<file path="src/rtl/mult8_pkg.sv">
// Shared types and constants for the shift-and-add multiplier.
package mult8_pkg;

  typedef enum logic [1:0] {IDLE, RUN, DONE} mult_state_t;

  localparam int WIDTH = 8;
  localparam int STEPS = 8;

endpackage

</file>
<file path="src/rtl/FullAdder8bit.sv">
// 8-bit adder with carry in/out used as the partial-product adder.
module FullAdder8bit (
  input  logic [7:0] A,
  input  logic [7:0] B,
  input  logic       Cin,
  output logic [7:0] Sum,
  output logic       Cout
);

  assign {Cout, Sum} = {1'b0, A} + {1'b0, B} + {8'b0, Cin};

endmodule

</file>
<file path="src/rtl/mult8_shift_add.sv">
// Sequential unsigned 8x8 multiplier: one add-and-shift step per clock.
// Handshakes: a transfer happens on a rising edge where valid && ready;
// valid, once high, holds its payload stable until that edge.
module mult8_shift_add
  import mult8_pkg::*;
#(
  parameter int WIDTH = mult8_pkg::WIDTH
) (
  input  logic                 clk,
  input  logic                 rst_n,
  input  logic                 in_valid,
  output logic                 in_ready,
  input  logic [WIDTH-1:0]     A,
  input  logic [WIDTH-1:0]     B,
  output logic                 out_valid,
  input  logic                 out_ready,
  output logic [2*WIDTH-1:0]   P,
  output logic                 busy
);

  if (WIDTH != 8) begin : g_width_check
    $error("mult8_shift_add: WIDTH must be 8 to match FullAdder8bit");
  end

  mult_state_t          state;
  logic [WIDTH-1:0]     acc_hi;
  logic [WIDTH-1:0]     q;
  logic [WIDTH-1:0]     m;
  logic [2:0]           cnt;
  logic [2*WIDTH-1:0]   p_reg;

  logic [WIDTH-1:0]     add_b;
  logic [WIDTH-1:0]     sum;
  logic                 cout;
  logic [2*WIDTH-1:0]   shifted;

  assign add_b = q[0] ? m : '0;

  FullAdder8bit u_adder (
    .A    (acc_hi),
    .B    (add_b),
    .Cin  (1'b0),
    .Sum  (sum),
    .Cout (cout)
  );

  // Carry-out becomes the new top bit so the 17-bit {cout,sum,q} never loses it.
  assign shifted = {cout, sum, q[WIDTH-1:1]};

  always_ff @(posedge clk) begin
    if (!rst_n) begin
      state  <= IDLE;
      acc_hi <= '0;
      q      <= '0;
      m      <= '0;
      cnt    <= '0;
      p_reg  <= '0;
    end else begin
      case (state)
        IDLE: begin
          if (in_valid) begin
            m      <= A;
            q      <= B;
            acc_hi <= '0;
            cnt    <= '0;
            state  <= RUN;
          end
        end
        RUN: begin
          {acc_hi, q} <= shifted;
          cnt         <= cnt + 3'd1;
          if (cnt == 3'(STEPS - 1)) begin
            p_reg <= shifted;
            state <= DONE;
          end
        end
        DONE: begin
          if (out_ready) state <= IDLE;
        end
        default: state <= IDLE;
      endcase
    end
  end

  assign in_ready  = (state == IDLE);
  assign out_valid = (state == DONE);
  assign busy      = (state != IDLE);
  assign P         = p_reg;

endmodule

</file>
<file path="config.mk">
export PLATFORM = asap7
export DESIGN_NAME = mult8_shift_add
export DESIGN_NICKNAME = d
export VERILOG_FILES = /design/src/rtl/mult8_pkg.sv /design/src/rtl/FullAdder8bit.sv /design/src/rtl/mult8_shift_add.sv
export SDC_FILE = /design/constraint.sdc
export NUM_CORES = 1
export LEC_CHECK = 0
export BUFFER_PORTS_ARGS = -buffer_cell BUFx2_ASAP7_75t_R
export CORE_ASPECT_RATIO = 1.5
export CORE_MARGIN = 3
export CORE_UTILIZATION = 35
export CORNER = TC
export CTS_CLUSTER_SIZE = 20
export DETAILED_ROUTE_END_ITERATION = 10
export PLACE_DENSITY = 0.56
export SETUP_SLACK_MARGIN = 20.0
export SYNTH_ARGS = -nofsm -noshare
export SYNTH_HDL_FRONTEND = slang
export SYNTH_SLANG_ARGS = --single-unit
</file>
<file path="constraint.sdc">
# times in ps, capacitances in fF
create_clock -name clk -period 350 [get_ports clk]
set_input_delay 17.5 -clock clk [delete_from_list [all_inputs] [get_ports clk]]
set_output_delay 17.5 -clock clk [all_outputs]
set_load 5 [all_outputs]
</file>
==> summary.md, run 1 <==
| Metric | Value |
|---|---|
| Outcome | finished, final reports clean |
| Iter 0 DRT Violations | 31 |
| Setup violators final | 0 |
| Relative slew slack | 55.56% |
| M2 Wirelength | approximately 270 um |
| Share of layout cells above drive strength 1 | a little under half |
| RSZ-0062 raised after global routing | no |
| Most common cell in the synthesized netlist | DFFHQNx1 |
| H-tree levels | 2 |
| Final Slew Violations | 0 |
| WP data required | between 400 and 500 ps |
| CTS tree | done |
| TritonCTS buffer count | 5 |
| Max Cap Violations | 0 |
| Final ANT Viol Nets | 0 |
| Tcrit/Tclk final | roughly nine tenths |
| P_sw | around 0.000083 W |
| Starting Density | a little over a third |
| DR WL M3 | 379 um |
| Synth cell count leaders | DFFHQNx1, OA211x2, INVx1, NAND2x1 |
| Leak | around 40 nW |
| GR Util All Layers | 3.604% |
| Initial DRT Pass Iterations | 4 |
| Routed WL | 784 um |
| Storage cell area | 13.12 um2 |
| Syn Inst Count | 283 |
| Core Region | 101.0 um2 |
| Area of the multi-input gates | approximately 21 um2 |
| Post-CTS resize count | 0 |
| Async S/R FF share, synth | 0% |
| Setup CP Type | flip-flop to flip-flop |
| Post-DP Area | 41.49 um2 |
| Tightest Hold Check Type | primary input to flip-flop |
| Clock sinks | 45 |
| Vias/cell | 6.172 |
| Crit end category | flip-flop |
| Setup TNS | 0 ps |
| Root buf cell | BUFx4 |
| Synth warn | 1 |
| Worst Skew | 3.788 ps |
| Via Count | 2623 |
| Clock Power Share | 34.9% |
| Diodes inserted | 0 |
| Seq pwr share | 51.3% |
| Synth Flop Type | DFFHQNx1 |
| Final Critical Period | 314.7 ps |
| Worst slew pin tran | 142.2 ps |
| CP arrival | between 300 and 400 ps |
| Fill cells | 540 |
| Die X | 14.37 um |
| Syn_nets | between 300 and 400 |
| Distinct cells, synth | 34 |
| Input/output buffers | 38 |
| Avg Cell Area, Syn | around 0.13 um2 |
| Worst skew pair latency | between 50 and 60 ps |
| Post-layout util | 43.29% |
| Sequential area share after synthesis | 35.67% |
| Post-route design area | 43.74 um2 |
| Gpl congestion | 0.5457 |
| Yosys top cell by area | DFFHQNx1 |
| Total grt overflow | 0 |
| Peak VDD IR | 0.003298 V |
| Fmax | 3178 MHz |
| Vias in the first global route | roughly 2500 |
| CP Launch Type | flip-flop |
| Die height | 18.56 um |
| Yosys reg bits | 45 |
| Area of the mapped netlist | 36.79 um2 |
| M4 WL post-DR | 91 um |
| HPWL after DPL | 604 um |
| Largest cells by area after synthesis | DFFHQNx1, OA211x2, NAND2x1 |
| Final hold vios | 0 |
| Logic pwr share | about 14% |
| Largest net degree at the start of global routing | between 40 and 50 |
| Switching share of power | 25.54% |
| Row count | 45 |
| Crit Path Max Fanout | 6 |
| Post-synth top area share | 35.67% |
| Clk slew on worst S/H paths | approximately 27 ps |
| Wire per inst | 1.845 um |
| First-pass GRT wire length | between 1000 and 1500 um |
| DRC Markers | 0 |
| Number of I/O pins | 39 |
| CTS Buffer Depth | 2 |
| Synthesis-to-finish area growth | 18.91% |
| Power density cells | 7389 mW/mm2 |
| Final net count | around 360 |
| Die Area | 266.6 um2 |
| Int Pwr | 0.0002406 W |
-- registers in the layout, summed over array words and instances (netlist names) --
name / cells
P: 16
acc_hi: 8
cnt: 3
m: 8
q: 8
state: 2
-- path summary, 6_finish.rpt --
| path | from | endpoint | slack (ps) | depth (start not counted) |
|---|---|---|---|---|
| worst max register to register | q[0]$_SDFFE_PN0P_ | acc_hi[5]$_SDFFE_PN0P_ | 35 | 9 |
| worst min register to register | q[2]$_SDFFE_PN0P_ | q[2]$_SDFFE_PN0P_ | 64 | 1 |
| worst max-delay path | q[0]$_SDFFE_PN0P_ | acc_hi[5]$_SDFFE_PN0P_ | 35 | 9 |
| worst min-delay path | B[3] | q[3]$_SDFFE_PN0P_ | 2 | 4 |
-- worst max-delay path, stage by stage (launching register included) --
cell and delay [ps]:
DFFHQNx1 64, OR3x1 40, FAx1 32, INVx1 23, OR3x1 32, AND4x1 22, AOI21x1 31, BUFx3 27
OAI21x1 8, AO32x1 30
-- power by group through the flow --
stage / registers, W / clock network [W] / logic, W
3_3_place_gp: 0.000172 / 0 / 0.0000422
5_1_grt: 0.000166 / 0.000119 / 0.0000473
2_1_floorplan: 0.000170 / 0 / 0.0000371
4_1_cts: 0.000166 / 0.000115 / 0.0000445
3_5_place_dp: 0.000172 / 0 / 0.0000424
6_report: 0.000166 / 0.000113 / 0.0000446
-- cells in the final DEF (no fill, tap or decap), drive strengths merged --
cell / instances
AND2: 12
AOI21: 5
XNOR2: 11
AO211: 1
FA: 1
OA22: 3
OA21: 5
INV: 32
DFFHQN: 45
NOR2: 12
BUF: 69
OA33: 1
AOI211: 7
NAND3: 1
OA31: 1
MAJ: 4
NAND2: 31
XOR2: 2
AO21: 10
AO32: 5
OA211: 32
OAI21: 4
OR3: 10
AND4: 5
AND3: 10
OAI22: 3
OR4: 4
OR2: 9
-- routing by layer --
metal | GRT usage [%] | part of all wire (%) | vias up
M1 | - | - | 1075
M2 | 6.524 | 34 | 1398
M3 | 7.282 | 48 | 123
M4 | 2.287 | 12 | 27
M5 | 1.503 | 5.5 | 0
M6 | 0 | 0 | 0
M7 | 0 | 0 | -
-- kinds of logic (layout without fill, tap and decap cells) --
family | count (synthesis) | in the layout | share of synthesized area (%)
AND/OR/NAND/NOR | 94 | 94 | 23.11
flip-flops | 45 | 45 | 35.67
adder cells (fa/ha/maj) | 5 | 5 | 1.982
XOR/XNOR | 13 | 13 | 5.747
AO/OA/AOI/OAI | 77 | 77 | 25.68
buffers and inverters | 49 | 101 | 7.808
-- area by class of cell --
| cell class | instances | area share, % |
|---|---|---|
| repair buffers | 62 | 10.67 |
| clock inverters | 1 | 0.1667 |
| multi-input cells | 189 | 47.53 |
| flip-flops and latches | 45 | 30.00 |
| inverters | 31 | 3.200 |
| well taps | 90 | 6.000 |
| clock buffers | 7 | 2.433 |
-- per-stage QoR --
step | total power (W) | instances | hold WS, ps | setup WS [ps]
5_1_grt | 0.0003327 | 425 | 0.6086 | 23.54
2_1_floorplan | 0.0002075 | 283 | 30.29 | 9.302
6_report | 0.0003232 | 425 | 1.587 | 35.32
4_1_cts | 0.0003258 | 421 | 0.006391 | 29.98
3_3_place_gp | 0.0002146 | 402 | 47.41 | 32.28
3_5_place_dp | 0.0002146 | 402 | 47.07 | 29.64
-- what timing repair did --
action | CTS | global route
setup endpoints to repair | 0 | 3
setup buffers | 0 | 1
hold buffers | 11 | 3
hold endpoints to repair | 10 | 3
Power figures use the tool's default switching activity.
==> inputs of run 2 (changes only) <==
ABC_AREA = 1   (was unset)
==> summary.md, run 2 <==
| Metric | Value |
|---|---|
| Outcome | finished, final reports clean |
| Row count | 46 (+2.2%) |
| Most common cell after layout, fill and taps aside | BUFx2 |
| Setup CP Type | flip-flop to flip-flop |
| Share of layout cells above drive strength 1 | 40.05% (-5.3 points) |
| Number of I/O pins | 39 (unchanged) |
| Total grt overflow | 0 (unchanged) |
| Gpl congestion | 0.5137 (-5.9%) |
| Clock sinks | 45 (unchanged) |
| Setup TNS | 0 ps (unchanged) |
| Area of the mapped netlist | 38.55 um2 (+4.8%) |
| Most frequent cells in the layout | BUFx2, INVx1, DFFHQNx1 |
| Worst Skew | 3.262 ps (-0.5258 ps) |
| Seq pwr share | 54.3% (+3.0 points) |
| Tightest Hold Check Type | primary input to flip-flop |
| Diodes inserted | 0 (unchanged) |
| Iter 0 DRT Violations | 20 (-35%) |
| Logic pwr share | 17.4% (+3.6 points) |
| Worst slew pin tran | 133.0 ps (-9.246 ps) |
| Syn_nets | 337 (+11%) |
| Most common cell in the synthesized netlist | INVx1 |
| HPWL after DPL | 647.1 um (+7.1%) |
| Vias in the first global route | 2579 (+3.0%) |
| Root buf cell | BUFx4 |
| Register-to-Register Setup Slack | 38 ps (+2 ps) |
| CP arrival | 356 ps (-13 ps) |
| DRC Markers | 0 (unchanged) |
| Worst skew pair latency | 58 ps (about the same) |
| Int Pwr | 0.0002182 W (-9.3%) |
| Synthesis-to-finish area growth | 18.23% |
| Post-CTS resize count | 0 (unchanged) |
| Post-route design area | 45.58 um2 (+4.2%) |
| Final ANT Viol Nets | 0 (unchanged) |
| Crit end category | flip-flop |
| WP data required | 394 ps (-11 ps) |
| Input/output buffers | 38 (unchanged) |
| Routed WL | 817 um (+4.2%) |
| Starting Density | 36.38% (about the same) |
| RSZ-0062 raised after global routing | no |
| Relative slew slack | 58.45% (+2.9 points) |
| CTS tree | done |
| Final Slew Violations | 0 (unchanged) |
| P_sw | 0.00008635 W (+4.6%) |
| GR Util All Layers | 3.671% (+0.067 points) |
| Tcrit/Tclk final | 89.27% (-0.64 points) |
| TritonCTS buffer count | 5 (unchanged) |
| Leak | 41.26 nW (+2.8%) |
| H-tree levels | 2 (unchanged) |
| Largest cells by area after synthesis | DFFHQNx1, OA21x2, AOI21x1 |
| Hold Slack | 9.924 ps (+8.337 ps) |
| Yosys reg bits | 45 (unchanged) |
| Peak VDD IR | 0.002213 V (-33%) |
| Distinct cells, synth | 28 (-18%) |
| Die Area | 274.6 um2 (+3.0%) |
| Fmax | 3201 MHz (+0.72%) |
| Setup bufs post-CTS | 0 (unchanged) |
| Post-DP Area | 43.05 um2 (+3.8%) |
| Initial DRT Pass Iterations | 2 (-2) |
| Yosys top cell by area | DFFHQNx1 |
| Avg Cell Area, Syn | 0.1220 um2 (-6.1%) |
| Async S/R FF share, synth | 0% (unchanged) |
| Syn Inst Count | 316 (+12%) |
| Synth Flop Type | DFFHQNx1 |
| Clock Power Share | 28.3% (-6.6 points) |
| Synth warn | 1 (unchanged) |
| Die height | 18.85 um (+1.6%) |
| Largest net degree at the start of global routing | 31 (-28%) |
| Power density cells | 6683 mW/mm2 (-9.6%) |
| Max Cap Violations | 0 (unchanged) |
| Vias/cell | 5.727 (-7.2%) |
| Post-layout util | 43.01% (-0.28 points) |
| Synth cell count leaders | INVx1, DFFHQNx1, OA21x2 |
| Die X | 14.57 um (+1.4%) |
| Clk slew on worst S/H paths | 26 ps (about the same) |
| Final hold vios | 0 (unchanged) |
| Core Region | 106.0 um2 (+4.9%) |
| Switching share of power | 28.35% (+2.8 points) |
| Final Critical Period | 312.4 ps (-2.248 ps) |
| Max reg flops | 16 (unchanged) |
| Crit Path Max Fanout | 14 (+8) |
| Setup violators final | 0 (unchanged) |
| Final net count | 397 (+12%) |
| CTS Buffer Depth | 2 (unchanged) |
| Post-synth top area share | 34.04% (-1.6 points) |
| First-pass GRT wire length | 1307 um (+5.4%) |
| CP Launch Type | flip-flop |
| Sequential area share after synthesis | 34.04% (-1.6 points) |
| Via Count | 2686 (+2.4%) |
| Wire per inst | 1.742 um (-5.6%) |
run 2: path summary, 6_finish.rpt:
check,from,to,cells after the start
worst max-delay path,q[0]$_SDFFE_PN0P_,acc_hi[5]$_SDFFE_PN0P_,9
worst max register to register,q[0]$_SDFFE_PN0P_,acc_hi[5]$_SDFFE_PN0P_,9
worst min-delay path,B[7],q[7]$_SDFFE_PN0P_,3
worst min register to register,P[13]$_SDFFE_PN0P_,P[13]$_SDFFE_PN0P_,2
run 2: cells by family (layout without fill, tap and decap cells):
group	Yosys count	in the layout	synth area share, %
AO/OA/AOI/OAI	104	104	28.86
adder cells (fa/ha/maj)	1	1	0.5295
XOR/XNOR	6	6	2.534
AND/OR/NAND/NOR	89	89	23.64
buffers and inverters	71	132	10.40
flip-flops	45	45	34.04
run 2: layer usage:
metal	GRT usage [%]	wire length [um]	vias to the layer above
M7	0	0	-
M6	0	0	0
M5	1.146	29	0
M4	1.480	56	22
M3	7.626	419	81
M2	7.475	312	1459
M1	-	-	1124
run 2: final cells by class:
type,count,area (um2)
timing repair buffer,67,5.016
sequential,45,13.12
inverter,57,2.566
fill,596,60.39
multi-input combinational,200,21.42
tap,92,2.683
clock inverter,1,0.07290
clock buffer,7,0.6998
run 2: worst max-delay path: stages, from the launching register on:
cell and delay, ps:
DFFHQNx1 66, BUFx3 50, NOR2x2 25, XOR2x2 46, NAND2x1 16, NAND2x1 24, OAI21x1 21, NOR2x1 20
OAI21x1 13, AOI21x1 14
run 2: power groups by stage:
stage	logic (W)	registers [W]	clock network, W
2_1_floorplan	0.0000437	0.000171	0
3_3_place_gp	0.0000487	0.000172	0
3_5_place_dp	0.0000489	0.000172	0
4_1_cts	0.0000533	0.000165	0.0000881
5_1_grt	0.0000559	0.000166	0.0000926
6_report	0.0000529	0.000165	0.0000863
run 2: through the flow:
| stage | worst slack, ps | instances | power [W] |
|---|---|---|---|
| finish | 37.56 | 469 | 0.0003046 |
| detailed placement | 37.14 | 437 | 0.0002208 |
| global placement | 39.94 | 437 | 0.0002205 |
| floorplan | 50.33 | 316 | 0.0002150 |
| CTS | 37.33 | 468 | 0.0003069 |
| global route | 21.26 | 469 | 0.0003142 |
run 2: timing repair:
action | in CTS | in global routing
hold buffers | 23 | 1
endpoints found under the setup margin | 0 | 0
endpoints found under the hold margin | 15 | 1
==> inputs of run 3 (changes only) <==
CORE_MARGIN = 2   (was 3)
==> summary.md, run 3 (synthesis gave the netlist of run 2 again) <==
| Metric | Value |
|---|---|
| Outcome | finished, final reports clean |
| Setup bufs post-CTS | 0 (unchanged) |
| FF-to-FF path depth | 9 (unchanged) |
| Most frequent CP cell | OAI21x1 |
| Placed insts | 440 (+0.69%) |
| TritonCTS buffer count | 5 (unchanged) |
| Largest net degree at the start of global routing | 31 (unchanged) |
| Final net count | 397 (unchanged) |
| CP Cell Sequence | BUFx3 -> OAI21x1 -> INVx1 -> NOR2x2 -> NAND2x1 -> OAI21x1 -> AND2x2 -> OAI21x1 -> AOI21x1 |
| Share of layout cells above drive strength 1 | 40.05% (unchanged) |
| DR WL M3 | 414 um (-1.2%) |
| Max reg flops | 16 (unchanged) |
| M4 WL post-DR | 25 um (-55%) |
| Crit end category | flip-flop |
| Clk slew on worst S/H paths | 27 ps (about the same) |
| Hold Slack | 2.894 ps (-7.030 ps) |
| Worst slew pin tran | 132.0 ps (-0.9547 ps) |
| GR Util All Layers | 4.523% (+0.85 points) |
| Die Area | 211.8 um2 (-23%) |
| Tightest Hold Check Type | primary input to flip-flop |
| Iter 0 DRT Violations | 45 (+130%) |
| CTS Buffer Depth | 2 (unchanged) |
| Setup CP Type | flip-flop to flip-flop |
| CP Launch Type | flip-flop |
| Max Cap Violations | 0 (unchanged) |
| Clock sinks | 45 (unchanged) |
| Core Region | 107.6 um2 (+1.5%) |
| H-tree levels | 2 (unchanged) |
| Initial DRT Pass Iterations | 3 (+1) |
| Final ANT Viol Nets | 0 (unchanged) |
| Final hold vios | 0 (unchanged) |
| Crit-path max cell delay | 66 ps (about the same) |
| WP data required | 394 ps (about the same) |
| Levels on crit path | 9 (unchanged) |
| Crit Path Max Fanout | 14 (unchanged) |
| Diodes inserted | 0 (unchanged) |
| Wire per inst | 1.611 um (-7.5%) |
| HPWL after DPL | 592.8 um (-8.4%) |
| First-pass GRT wire length | 1264 um (-3.3%) |
| DRC Markers | 0 (unchanged) |
| Final Slew Violations | 0 (unchanged) |
| Worst skew pair latency | 58 ps (about the same) |
| M4 Track Usage GR | 1.102% (-0.38 points) |
| Dpl ws | 42.94 ps (+5.802 ps) |
| CTS tree | done |
| Post-Layout Cell Count | 471 (+0.43%) |
| Worst path slowest cell | DFFHQNx1 |
| CP bufs+invs | 2 (+1) |
| Row count | 47 (+2.2%) |
| Vias/cell | 5.673 (-0.94%) |
| Gpl congestion | 0.5200 (+1.2%) |
| Final Critical Period | 309.2 ps (-3.253 ps) |
| M2 Wirelength | 285 um (-8.7%) |
| Vias in the first global route | 2633 (+2.1%) |
| RSZ-0062 raised after global routing | no |
| Die X | 12.57 um (-14%) |
| Fin worst setup slack | 40.82 ps (+3.253 ps) |
| Worst Skew | 3.431 ps (+0.1686 ps) |
| Input/output buffers | 38 (unchanged) |
| Most common cell after layout, fill and taps aside | BUFx2 |
| Routed WL | 759 um (-7.1%) |
| Tcrit/Tclk final | 88.34% (-0.93 points) |
| Via Count | 2672 (-0.52%) |
| Root buf cell | BUFx4 |
| Leak | 41.60 nW (+0.81%) |
| Post-route design area | 45.81 um2 (+0.51%) |
| Post-DP Area | 43.14 um2 (+0.20%) |
| Number of I/O pins | 39 (unchanged) |
| Post-CTS resize count | 0 (unchanged) |
| Peak VDD IR | 0.002253 V (+1.8%) |
| Setup TNS | 0 ps (unchanged) |
| Gr busiest metal | M3 |
| CP arrival | 353 ps (-3 ps) |
| Synthesis-to-finish area growth | 18.83% |
| Fmax | 3234 MHz (+1.1%) |
| Global-route M2 utilization | 8.800% (+1.3 points) |
| Register-to-Register Setup Slack | 41 ps (+3 ps) |
| Power density cells | 7032 mW/mm2 (+5.2%) |
| Total grt overflow | 0 (unchanged) |
| Setup violators final | 0 (unchanged) |
| Die height | 16.85 um (-11%) |
| Grt M3 use | 10.24% (+2.6 points) |
| Starting Density | 35.83% (-0.55 points) |
| Hold_buf cts | 22 (-4.3%) |
| Most frequent cells in the layout | BUFx2, INVx1, DFFHQNx1 |
| Hold Crit Depth | 3 (unchanged) |
| Relative slew slack | 58.74% (+0.30 points) |
| Largest delay share family, worst path | compound AO/OA/AOI/OAI gates |
## run 3: changes by cell type in the layout (fill, tap and decap cells not counted), sizes merged
cell	delta
INV	-1
BUF	+1
## run 3: layout make-up
class / instances / area (um2)
Multi-Input combinational cell: 200 / 21.42
Fill cell: 599 / 61.78
Clock buffer: 8 / 0.9914
Tap cell: 94 / 2.741
Sequential cell: 45 / 13.12
Timing Repair Buffer: 67 / 4.972
Inverter: 57 / 2.566
## run 3: stage by stage
step           util [%]  total power (W)
2_1_floorplan         -        0.0002150
3_3_place_gp      40.10        0.0002206
3_5_place_dp      40.10        0.0002208
4_1_cts           42.51        0.0003244
5_1_grt           42.58        0.0003308
6_report          42.58        0.0003222
## run 3: routing by layer
layer	vias to the layer above	part of all wire, %
M2	1448	38
M3	70	55
M1	1124	-
M7	-	0
M5	0	4.3
M6	0	0
M4	30	3.3
## run 3: worst register-to-register path: stages (launching register included)
cell	delay, ps
DFFHQNx1	66
BUFx3	48
OAI21x1	34
INVx1	26
NOR2x2	21
NAND2x1	23
OAI21x1	24
AND2x2	28
OAI21x1	11
AOI21x1	14
## run 3: worst paths after layout
kind | startpoint | to
worst min register to register | P[12]$_SDFFE_PN0P_ | P[12]$_SDFFE_PN0P_
worst min-delay path | B[6] | q[6]$_SDFFE_PN0P_
worst max-delay path | q[0]$_SDFFE_PN0P_ | acc_hi[4]$_SDFFE_PN0P_
worst max register to register | q[0]$_SDFFE_PN0P_ | acc_hi[4]$_SDFFE_PN0P_
## run 3: report_power, final
group | internal (W) | leakage (nW) | switching [W] | total, W
clock | 0.0000526 | 1.28 | 0.0000514 | 0.000104
combinational | 0.0000242 | 30.3 | 0.0000285 | 0.0000528
sequential | 0.000159 | 9.99 | 0.00000672 | 0.000165
total | 0.000236 | 41.6 | 0.0000866 | 0.000322
